===== config.mk =====
export PLATFORM = ihp-sg13g2
export DESIGN_NAME = jtvigil_pcm
export DESIGN_NICKNAME = d
export VERILOG_FILES = /design/src/rtl/jtvigil_pcm_pkg.sv /design/src/rtl/jtvigil_pcm.sv
export SDC_FILE = /design/constraint.sdc
export NUM_CORES = 1
export LEC_CHECK = 0
export ABC_AREA = 1
export ABC_CLOCK_PERIOD_IN_PS = 2910
export BUFFER_PORTS_ARGS = -buffer_cell sg13g2_buf_4
export CORE_MARGIN = 17
export CORE_UTILIZATION = 40
export CTS_BUF_LIST = sg13g2_buf_4
export CTS_CLUSTER_DIAMETER = 80
export DETAILED_ROUTE_END_ITERATION = 7
export SETUP_SLACK_MARGIN = 0.2
export SYNTH_ARGS = -nofsm -noshare
export SYNTH_HDL_FRONTEND = slang
export SYNTH_SLANG_ARGS = --single-unit

===== constraint.sdc =====
create_clock -name clk -period 2.91 [get_ports clk]
set_input_delay 0.291 -clock clk [delete_from_list [all_inputs] [get_ports clk]]
set_output_delay 0.291 -clock clk [all_outputs]
set_load 0.02 [all_outputs]

===== src/rtl/jtvigil_pcm_pkg.sv =====
// Shared constants for the Vigilante PCM sample fetcher: I/O port map,
// FSM state encoding and the DAC offset-binary conversion.
package jtvigil_pcm_pkg;

  localparam logic [2:0] PORT_ADDR_LO = 3'd0;
  localparam logic [2:0] PORT_ADDR_HI = 3'd1;
  localparam logic [2:0] PORT_DAC     = 3'd2;
  localparam logic [2:0] PORT_INC     = 3'd3;
  localparam logic [2:0] PORT_DATA    = 3'd4;

  localparam logic [1:0] STATE_IDLE  = 2'd0;
  localparam logic [1:0] STATE_FETCH = 2'd1;
  localparam logic [1:0] STATE_VALID = 2'd2;

  typedef enum logic [1:0] {
    ST_IDLE  = STATE_IDLE,
    ST_FETCH = STATE_FETCH,
    ST_VALID = STATE_VALID
  } state_t;

  localparam logic [7:0]  DAC_RESET  = 8'h80;
  localparam logic [7:0]  READ_FLOAT = 8'hFF;
  localparam logic [15:0] ADDR_RESET = 16'h0000;

  // The DAC register holds offset binary; the output is two's complement.
  function automatic logic [7:0] dac_to_signed(input logic [7:0] v);
    return {~v[7], v[6:0]};
  endfunction

endpackage


===== src/rtl/jtvigil_pcm.sv =====
// PCM sample fetcher and 8-bit DAC for the Vigilante sound CPU.
// Define JTVIGIL_PCM_AUTOINC_EN to make each completed data read advance the address.
module jtvigil_pcm
  import jtvigil_pcm_pkg::*;
(
  input  logic              clk,
  input  logic              rst,
  input  logic              cen,
  input  logic [2:0]        port,
  input  logic              io_wr,
  input  logic              io_rd,
  input  logic [7:0]        cpu_din,
  output logic [7:0]        cpu_dout,
  output logic              wait_n,
  output logic [15:0]       rom_addr,
  output logic              rom_cs,
  input  logic [7:0]        rom_data,
  input  logic              rom_ok,
  output logic signed [7:0] snd,
  output logic              sample
);

  state_t      state_q, state_d;
  logic        age_q, age_d;
  logic [15:0] addr_q, addr_d;
  logic [7:0]  dbuf_q, dbuf_d;
  logic [7:0]  dac_q, dac_d;
  logic        rom_cs_q, rom_cs_d;
  logic        sample_q, sample_d;
  logic        rd_data_s;
  logic        wr_s;
  logic        trig_s;

  assign rom_addr = addr_q;
  assign rom_cs   = rom_cs_q;
  assign sample   = sample_q;
  assign snd      = dac_to_signed(dac_q);

  // CPU read path: data reads stall only while a fetch is outstanding
  always_comb begin
    rd_data_s = io_rd && (port == PORT_DATA);
    wait_n    = ~(rd_data_s && (state_q == ST_FETCH));
    if (rd_data_s) begin
      cpu_dout = dbuf_q;
    end else begin
      cpu_dout = READ_FLOAT;
    end
  end

  // Address register, DAC register and fetch trigger from CPU port accesses
  always_comb begin
    wr_s     = io_wr && cen;
    addr_d   = addr_q;
    trig_s   = 1'b0;
    dac_d    = dac_q;
    sample_d = 1'b0;
    if (wr_s) begin
      case (port)
        PORT_ADDR_LO: begin
          addr_d = {addr_q[15:8], cpu_din};
          trig_s = 1'b1;
        end
        PORT_ADDR_HI: begin
          addr_d = {cpu_din, addr_q[7:0]};
          trig_s = 1'b1;
        end
        PORT_INC: begin
          addr_d = addr_q + 16'd1;
          trig_s = 1'b1;
        end
        PORT_DAC: begin
          dac_d    = cpu_din;
          sample_d = 1'b1;
        end
        default: begin
          addr_d = addr_q;
        end
      endcase
    end else begin
`ifdef JTVIGIL_PCM_AUTOINC_EN
      // a read completes on the cycle it is not stalled; the next fetch follows it
      if (cen && rd_data_s && wait_n) begin
        addr_d = addr_q + 16'd1;
        trig_s = 1'b1;
      end else begin
        addr_d = addr_q;
      end
`else
      addr_d = addr_q;
`endif
    end
  end

  // Fetch FSM: a trigger always restarts, and rom_ok is trusted only once age is set
  always_comb begin
    state_d = state_q;
    age_d   = age_q;
    dbuf_d  = dbuf_q;
    if (trig_s) begin
      state_d = ST_FETCH;
      age_d   = 1'b0;
    end else begin
      case (state_q)
        ST_FETCH: begin
          if (age_q && rom_ok) begin
            dbuf_d  = rom_data;
            state_d = ST_VALID;
          end else begin
            age_d = 1'b1;
          end
        end
        ST_IDLE:  state_d = ST_IDLE;
        ST_VALID: state_d = ST_VALID;
        default:  state_d = ST_IDLE;
      endcase
    end
    rom_cs_d = (state_d == ST_FETCH);
  end

  // State and output registers
  always_ff @(posedge clk or posedge rst) begin
    if (rst) begin
      state_q  <= ST_IDLE;
      age_q    <= 1'b0;
      addr_q   <= ADDR_RESET;
      dbuf_q   <= 8'h00;
      dac_q    <= DAC_RESET;
      rom_cs_q <= 1'b0;
      sample_q <= 1'b0;
    end else begin
      state_q  <= state_d;
      age_q    <= age_d;
      addr_q   <= addr_d;
      dbuf_q   <= dbuf_d;
      dac_q    <= dac_d;
      rom_cs_q <= rom_cs_d;
      sample_q <= sample_d;
    end
  end

endmodule


After elaboration in Yosys (flattened, before gate mapping)
Cells that the tools add are included.

cells by class
  equality and inequality tests = 8
  shift operators = 0
  $mul = 0
  bitwise logic cells = 5
  magnitude comparators = 0
  add/subtract/negate cells = 1
  divide/modulo/power cells = 0
  mux-type cells = 12
  reductions and logical operators = 14

operators by type and width
  kind                   number
  $pmux 16 s3            1
  $add 16x1->16 const B  1
  $reduce_and 3->1       3
  $mux 8                 1
  $mux 1                 7
  $eq 3x2->1 const B     2
  $reduce_bool 2->1      3
  $not 1->1              5
  $eq 2x1->1 const B     2
  $logic_and 1x1->1      4
  $mux 2                 2
  $pmux 2 s2             1
  $reduce_and 2->1       2
  $eq 3x1->1 const B     1
  $eq 3x3->1 const B     1
  $logic_not 3->1        1
  $reduce_or 3->1        1
  $eq 2x2->1 const B     1
  $ne 2x2->1 const B     1

word-level totals
  logic and storage cells = 48
  output and inout bits = 35
  latch bits = 0
  ROM bits = 0
  register bits = 37
  memories kept = 0
  input bits = 25
  RAM bits = 0

Longest topological paths before layout
Gate-level depths: netlist (run 1).

  word-level depth = 6
  mapped depth = 12
  mapped depth without buffers = 10

Worst setup path after synthesis (run 1)
No wires, ideal clock.

  path kind = register to register
  from = reg addr_q[0] (netlist: rom_addr[0])
  to = reg addr_q[14] (netlist: rom_addr[14])
  setup slack = 1.457 ns
  buffers on the path = 0
  arrival = 1.325 ns
  cell stages (with the launch flop) = 11
  clock period less this slack = 1.453 ns
  path through = dfrbpq_1 nand2_2 nor3_2 nand4_1 nor3_2 nand4_1 nor3_2 inv_1 nand2_1 nand3_1 a22oi_1

between the ends
  longest elaborated chain between the ends = 2

ends and longest elaborated chain
  what                    line                source
  from (decl)             jtvigil_pcm.sv:25   logic [15:0] addr_q, addr_d;
  from (signal assigned)  jtvigil_pcm.sv:133  addr_q <= addr_d;
  $add 16x1->16           jtvigil_pcm.sv:68   addr_d = addr_q + 16'd1;
  $pmux 16 s3             jtvigil_pcm.sv:58   case (port)

Every way passes these cells.
A chain may end at the register's enable or synchronous reset.

Final worst setup path (run 1)
Ends and elaborated chain as after synthesis.

==> out/results.tsv, run 1 <==
stage	metric	value	unit
timing	crit share post-route	59.3	%
hold_path	Hold Path Cell Cnt	2	
critical_path	WP data required	3.01	ns
timing	relative slew slack	87.5	%
clocking	clock root cell	buf_4	
routing	post-detailed-route wirelength per cell	22.3	µm
floorplan	Initial Utilization	42.3	%
run_status	status	completed	
critical_path	CP Max Fanout	4	
timing	Setup Skew	0.00185	ns
timing	Worst Tran Pin Value	0.314	ns
clocking	CTS Sinks	36	
critical_path	slowest CP cell	nand4_1	
synth	mean post-synth cell area	14.6	µm²
floorplan	Tapcells	0	
final_layout	share of layout cells above drive strength 1	24.8	%
critical_path	kind of critical path	reg -> reg	
routing	WL Metal4	108	µm
synth	Yosys cell types	19	
floorplan	die span in x	125	µm
critical_path	crit end category	flop	
clocking	number of setup buffers added after CTS	0	
routing	Post-Route WL	6740	µm
timing	WHS	0.235	ns
pwr	leakage	245	nW
synth	complex-gate fraction of the synthesized area	13.2	%
clocking	CTS buffer count	9	
timing	final setup fails	0	
hold_path	hold path start	cpu_din[7]	
timing	RSZ-0062 raised after global routing	no	
global_route	initial antenna violation count	0	
critical_path	Critical Path Max Stage Delay	0.26	ns
critical_path	R2R cell count	10	
clocking	Post-CTS Resized	0	
final_layout	area delta synth->final	30.6	%
synth	XOR/XNOR Fraction of Synth Area	0	%
synth	post-synthesis simple-gate area fraction	20.5	%
routing	Vias per Instance	5.36	
synth	sequential area share after synthesis	52.8	%
synth	Synth Warn #	1	
final_layout	design area	4360	µm²
floorplan	die footprint	15700	µm²
clocking	hold-fix buffers at CTS	0	
placed_design	post-place instance area	4210	µm²
final_layout	post-route core utilization	55.3	%
clocking	htree depth	3	
timing	setup TNS	0	ns
synth	post-synthesis mux area share	3.26	%
pwr	PD cells	331	nW/µm²
timing	Fin. Hold Viols	0	
critical_path	Crit Reg-Reg Startpoint	rom_addr[0]$_DFFE_PP0P_	
critical_path	crit path cell chain	nand2_2 > nor3_2 > nand4_1 > nor3_2 > nand4_1 > nor3_2 > inv_1 > nand2_1 > nand3_1 > a22oi_1	
routing	drt pass-1 iters	4	
critical_path	CP Launch Point	rom_addr[0]$_DFFE_PP0P_	
run	MaxCap Viol Count	0	
critical_path	crit-path leading delay family	simple AND/OR/NAND/NOR gates	
hold_path	Hold Crit Endpoint	dac_q[7]$_DFFE_PP1P_	
pwr	Pwr Total	1.44	mW
global_route	GRT overflow	0	
final_layout	layout filler cell count	447	
clocking	CTS clk-pin slew, worst paths	0.04	ns
synth	main combinational cell family by area after synthesis	simple AND/OR/NAND/NOR gates	
routing	ANT nets after route	0	
critical_path	FF-to-FF End	rom_addr[14]$_DFFE_PP0P_	
final_layout	n_diodes	0	
floorplan	core area	7890	µm²
routing	Metal3 WL	2930	µm
floorplan	Die Ht	125	µm
synth	Mapped Cells	228	
timing	FMAX	579	MHz
critical_path	Setup crit start kind	flop	
global_route	largest net degree at the start of global routing	9	
critical_path	cell mode on critical path	nor3_2	
placed_design	port bufs	59	
critical_path	Bufs and invs on worst path	1	
floorplan	total I/O pin count	60	
hold_path	Hold Path Class	in -> reg	
placed_design	RePlAce Congestion	0.481	
routing	initial drt markers	62	
clocking	TritonCTS clock tree	done	
floorplan	Rows	23	
pwr	maximum vdd ir drop	0.00337	V
synth	Synth Cell Area	3340	µm²
timing	max-slew violations	0	
global_route	vias in the first global route	1634	
critical_path	arrival time at the worst endpoint	1.83	ns
global_route	first-pass GRT wire length	10500	µm
routing	Vias	1620	
final_layout	net count reported at finish	325	
global_route	GRT Resource Usage Total	6.24	%
routing	wire length on Metal2	3700	µm
synth	Seq cells post-synth	36	
synth	syn nets	253	
placed_design	hpwl dp	5570	µm
routing	# DRC	0	
clocking	Worst-Skew Late Latency	0.23	ns
timing	max-fanout violation count	0	
critical_path	Worst R2R Setup Slack	1.18	ns
clocking	Clock Tree Buf Depth	2	
timing	minimum clock period	1.73	ns
-- worst reg2reg max path, delay by kind of cell, from the launching register on --
| kind | cells | stage delay (ns) |
|---|---|---|
| AO/OA/AOI/OAI | 1 | 0.08 |
| buffers and inverters | 1 | 0.07 |
| flip-flops | 1 | 0.23 |
| AND/OR/NAND/NOR | 8 | 1.23 |
-- stage by stage --
stage,instances,worst slack (ns)
after floorplan,228,1.46
after global placement,289,1.27
after detailed placement,289,1.24
after CTS,302,1.21
after global routing,302,1.03
final,302,1.18
-- where the power goes --
| part | internal, mW | switching, mW |
|---|---|---|
| logic | 0.154 | 0.170 |
| registers | 0.841 | 0.0456 |
| clock network | 0.117 | 0.116 |
| total | 1.11 | 0.332 |
-- Yosys cell counts --
master	n	area, µm²
nor2b_1	1	9.07
buf_2	1	9.07
nor4_1	1	10.9
nand2_2	2	21.8
nand3_1	17	154
nor3_1	1	9.07
nand2_1	34	247
o21ai_1	4	36.3
nand4_1	2	21.8
inv_2	1	7.26
nor2_2	1	10.9
nor3_2	3	49.0
dfrbpq_1	36	1760
nor2_1	21	152
mux2_1	6	109
a21oi_1	28	254
a22oi_1	14	152
buf_1	12	87.1
inv_1	43	234
-- cell type report --
class,count,area (µm²),share of cell area [%]
sequential,36,1760,40.4
multi-input combinational,135,1240,28.4
timing repair buffer,74,965,22.1
inverter,44,241,5.53
clock buffer,9,131,3.00
clock inverter,4,21.8,0.499
-- placed cells by master, fill, tap and decap left out, drive strengths merged --
master and instances:
nor2 22, nand2 36, nand3 17, a22oi 14, o21ai 4, a21oi 28, nor2b 1, nand4 2
nor3 4, nor4 1, mux2 6, inv 48, buf 83, dfrbpq 36
-- registers in the layout (all words and copies together), names as in the netlist --
| register | count |
|---|---|
| age_q | 1 |
| rom_cs | 1 |
| rom_addr | 16 |
| dbuf_q | 8 |
| state_q | 1 |
| sample | 1 |
| dac_q | 8 |
-- kinds of logic after synthesis --
logic type	count (synthesis)
AO/OA/AOI/OAI	46
buffers and inverters	57
flip-flops	36
multiplexers	6
AND/OR/NAND/NOR	83
-- how the worst max path moves through the flow --
stage / endpoint / slack (ns) / cells past startpoint
final: rom_addr[14]$_DFFE_PP0P_ / 1.18 / 10
after global routing: rom_addr[14]$_DFFE_PP0P_ / 1.03 / 10
after CTS: rom_addr[14]$_DFFE_PP0P_ / 1.21 / 10
after detailed placement: rom_addr[14]$_DFFE_PP0P_ / 1.24 / 10
after global placement: rom_addr[15]$_DFFE_PP0P_ / 1.27 / 10
after floorplan: rom_addr[14]$_DFFE_PP0P_ / 1.46 / 10
-- metal layers --
layer | vias up | share of wire (%) | GRT usage (%)
Metal3 | 31 | 44 | 9.51
Metal1 | 908 | - | -
Metal5 | - | 0 | 0
Metal4 | 0 | 1.6 | 0
Metal2 | 681 | 55 | 16.3
No activity file was read; power rests on OpenSTA's default activity.
==> inputs of run 2 (changes only) <==
--- a/config.mk
+++ b/config.mk
@@ -6,7 +6,7 @@
 export NUM_CORES = 1
 export LEC_CHECK = 0
 export ABC_AREA = 1
-export ABC_CLOCK_PERIOD_IN_PS = 2910
+export ABC_CLOCK_PERIOD_IN_PS = 1800
 export BUFFER_PORTS_ARGS = -buffer_cell sg13g2_buf_4
 export CORE_MARGIN = 17
 export CORE_UTILIZATION = 40
==> constraint.sdc (replaced) <==
create_clock -name clk -period 1.8 [get_ports clk]
set_input_delay 0.18 -clock clk [delete_from_list [all_inputs] [get_ports clk]]
set_output_delay 0.18 -clock clk [all_outputs]
set_load 0.02 [all_outputs]
==> run 2 against run 1 <==
Critical path type unchanged. Flip-flop and latch count did not move. Clock skew grew 0.0026 ns. Combinational power rose by 67%. Utilization grew 1.5 points. Sequential power rose by 62%. Total power increased by 63%. Worst hold slack worse by 0.12 ns. Non-clock buffer count is 14 higher. Register-to-register slack got worse by 0.92 ns. Clock power up 60%. Critical path depth grew 1.
==> out/results.tsv, run 2 (synthesis gave the netlist of run 1 again) <==
stage	metric	value	unit	change
global_route	first-pass GRT wire length	11100	µm	+6.0%
clocking	CTS buffer count	9		unchanged
routing	Vias per Instance	5.45		+1.6%
critical_path	arrival time at the worst endpoint	1.63	ns	-0.20 ns
final_layout	area delta synth->final	34.2	%	
clocking	Clock Tree Buf Depth	2		unchanged
critical_path	crit end category	flop		
timing	relative slew slack	83.8	%	-3.7 points
global_route	initial antenna violation count	0		unchanged
clocking	TritonCTS clock tree	done		
routing	post-detailed-route wirelength per cell	22.0	µm	-1.4%
critical_path	Setup crit start kind	flop		
routing	ANT nets after route	0		unchanged
routing	Post-Route WL	6950	µm	+3.2%
clocking	clock root cell	buf_4		
routing	drt pass-1 iters	4		unchanged
placed_design	port bufs	59		unchanged
pwr	PD cells	525	nW/µm²	+58%
timing	max-fanout violation count	0		unchanged
floorplan	Die Ht	125	µm	unchanged
routing	wire length on Metal2	3810	µm	+2.9%
timing	FMAX	652	MHz	+13%
final_layout	share of layout cells above drive strength 1	26.6	%	+1.7 points
final_layout	most frequent cells in the layout	buf_4 (68), inv_1 (47), nand2_1 (33), dfrbpq_1 (33), a21oi_1 (28)		
timing	final setup fails	0		unchanged
run_status	status	completed		
timing	RSZ-0062 raised after global routing	yes		
global_route	GRT overflow	0		unchanged
run	MaxCap Viol Count	0		unchanged
global_route	largest net degree at the start of global routing	9		unchanged
clocking	htree depth	3		unchanged
pwr	internal power	1.81	mW	+63%
pwr	share of total power in the clock network	15.9	%	-0.3 points
timing	Fin. Hold Viols	0		unchanged
pwr	sequential cell fraction of total power	61.2	%	-0.2 points
final_layout	n_diodes	0		unchanged
pwr	Comb power frac	22.9	%	+0.5 points
timing	max-slew violations	0		unchanged
final_layout	non-filler instance count after layout	316		+4.6%
pwr	leakage	233	nW	-4.8%
critical_path	Critical Path Max Stage Delay	0.20	ns	-0.06 ns
timing	minimum clock period	1.53	ns	-0.194 ns
timing	Worst Tran Pin Value	0.406	ns	+0.0917 ns
global_route	vias in the first global route	1767		+8.1%
critical_path	Bufs and invs on worst path	1		unchanged
routing	Vias	1723		+6.4%
clocking	CTS clk-pin slew, worst paths	0.04	ns	about the same
routing	initial drt markers	115		+85%
critical_path	WP data required	1.90	ns	-1.11 ns
timing	WHS	0.118	ns	-0.117 ns
floorplan	core area	7890	µm²	unchanged
floorplan	die span in x	125	µm	unchanged
clocking	Worst-Skew Late Latency	0.22	ns	about the same
final_layout	net count reported at finish	339		+4.3%
routing	WL Metal4	151	µm	+40%
placed_design	Placed Cells	290		+0.35%
timing	crit share post-route	85.2	%	+26 points
floorplan	Rows	23		unchanged
final_layout	Reg area	1770	µm²	+0.31%
routing	Metal3 WL	3000	µm	+2.1%
final_layout	layout filler cell count	473		+5.8%
clocking	CTS Sinks	36		unchanged
pwr	maximum vdd ir drop	0.00572	V	+70%
clocking	hold-fix buffers at CTS	0		unchanged
floorplan	Initial Utilization	42.3	%	unchanged
critical_path	crit-path leading delay family	simple AND/OR/NAND/NOR gates		
routing	# DRC	0		unchanged
critical_path	crit path cell chain	nand2_2 > nor3_2 > nand4_1 > buf_2 > nor3_2 > nand4_1 > nor3_2 > nand2_2 > nand2_2 > nand3_1 > a21oi_1		
floorplan	Tapcells	0		unchanged
critical_path	CP Max Fanout	4		unchanged
global_route	GRT Resource Usage Total	6.49	%	+0.25 points
placed_design	RePlAce Congestion	0.481		about the same
critical_path	kind of critical path	reg -> reg		
timing	setup TNS	0	ns	unchanged
final_layout	max reg flops	16		unchanged
final_layout	area occupied by multi-input gates	1240	µm²	+0.59%
floorplan	total I/O pin count	60		unchanged
placed_design	hpwl dp	5570	µm	about the same
timing	Setup Skew	0.00446	ns	+0.00261 ns
critical_path	slowest CP cell	dfrbpq_2		
floorplan	die footprint	15700	µm²	unchanged
pwr	P_sw	0.541	mW	+63%
hold_path	Hold Path Class	in -> reg		
pwr	sw frac	23.0	%	+0.034 points
final_layout	commonest non-fill, non-tap cell in the layout	buf_4		
[run 2: worst register-to-register path: stages, from the launching register on]
cell and delay [ns]:
dfrbpq_2 0.20, nand2_2 0.07, nor3_2 0.12, nand4_1 0.15, buf_2 0.13, nor3_2 0.14, nand4_1 0.19, nor3_2 0.15
nand2_2 0.08, nand2_2 0.04, nand3_1 0.08, a21oi_1 0.08
[run 2: worst paths after layout]
check,slack [ns],from,endpoint,cells past startpoint
hold reg to reg,0.29,dbuf_q[5]$_DFFE_PP0P_,dbuf_q[5]$_DFFE_PP0P_,2
setup reg to reg,0.27,rom_addr[0]$_DFFE_PP0P_,rom_addr[15]$_DFFE_PP0P_,11
hold / removal,0.12,cpu_din[7],dac_q[7]$_DFFE_PP1P_,2
max in group asynchronous,1.08,rst,rom_addr[1]$_DFFE_PP0P_,4
setup / recovery,0.27,rom_addr[0]$_DFFE_PP0P_,rom_addr[15]$_DFFE_PP0P_,11
min in group asynchronous,0.30,rst,dbuf_q[1]$_DFFE_PP0P_,2
[run 2: stage by stage]
step	instance area [µm²]	setup WS, ns	util, %	total power, mW
4_1_cts	4380	0.204	55.5	2.36
6_report	4480	0.267	56.8	2.35
5_1_grt	4480	0.123	56.8	2.47
3_3_place_gp	4220	0.256	53.5	1.97
3_5_place_dp	4220	0.152	53.5	1.98
2_1_floorplan	3340	0.347	-	1.73
[run 2: power groups by stage]
| stage | clock, mW | sequential [mW] | combinational, mW |
|---|---|---|---|
| finish | 0.375 | 1.44 | 0.538 |
| global route | 0.417 | 1.46 | 0.595 |
| CTS | 0.386 | 1.44 | 0.530 |
| detailed placement | 0 | 1.45 | 0.528 |
| global placement | 0 | 1.45 | 0.525 |
| floorplan | 0 | 1.48 | 0.248 |
[run 2: layer usage]
layer   vias up  track usage, %  share of wire, %
Metal5        -               0                 0
Metal4        0          0.0303               2.2
Metal3       36            9.82                43
Metal2      754            17.0                55
Metal1      933               -                 -
[run 2: repair_timing]
item	4_1_cts	5_1_grt
gates resized for setup	0	6
pin swaps	1	5
setup buffers	1	12
endpoints found under the setup margin	2	5
[run 2: cell type report]
cell class / count / share of cell area (%)
Clock buffer: 9 / 2.91
Clock inverter: 4 / 0.486
Inverter: 44 / 5.38
Multi-Input combinational cell: 135 / 27.8
Sequential cell: 36 / 39.5
Timing Repair Buffer: 88 / 24.0
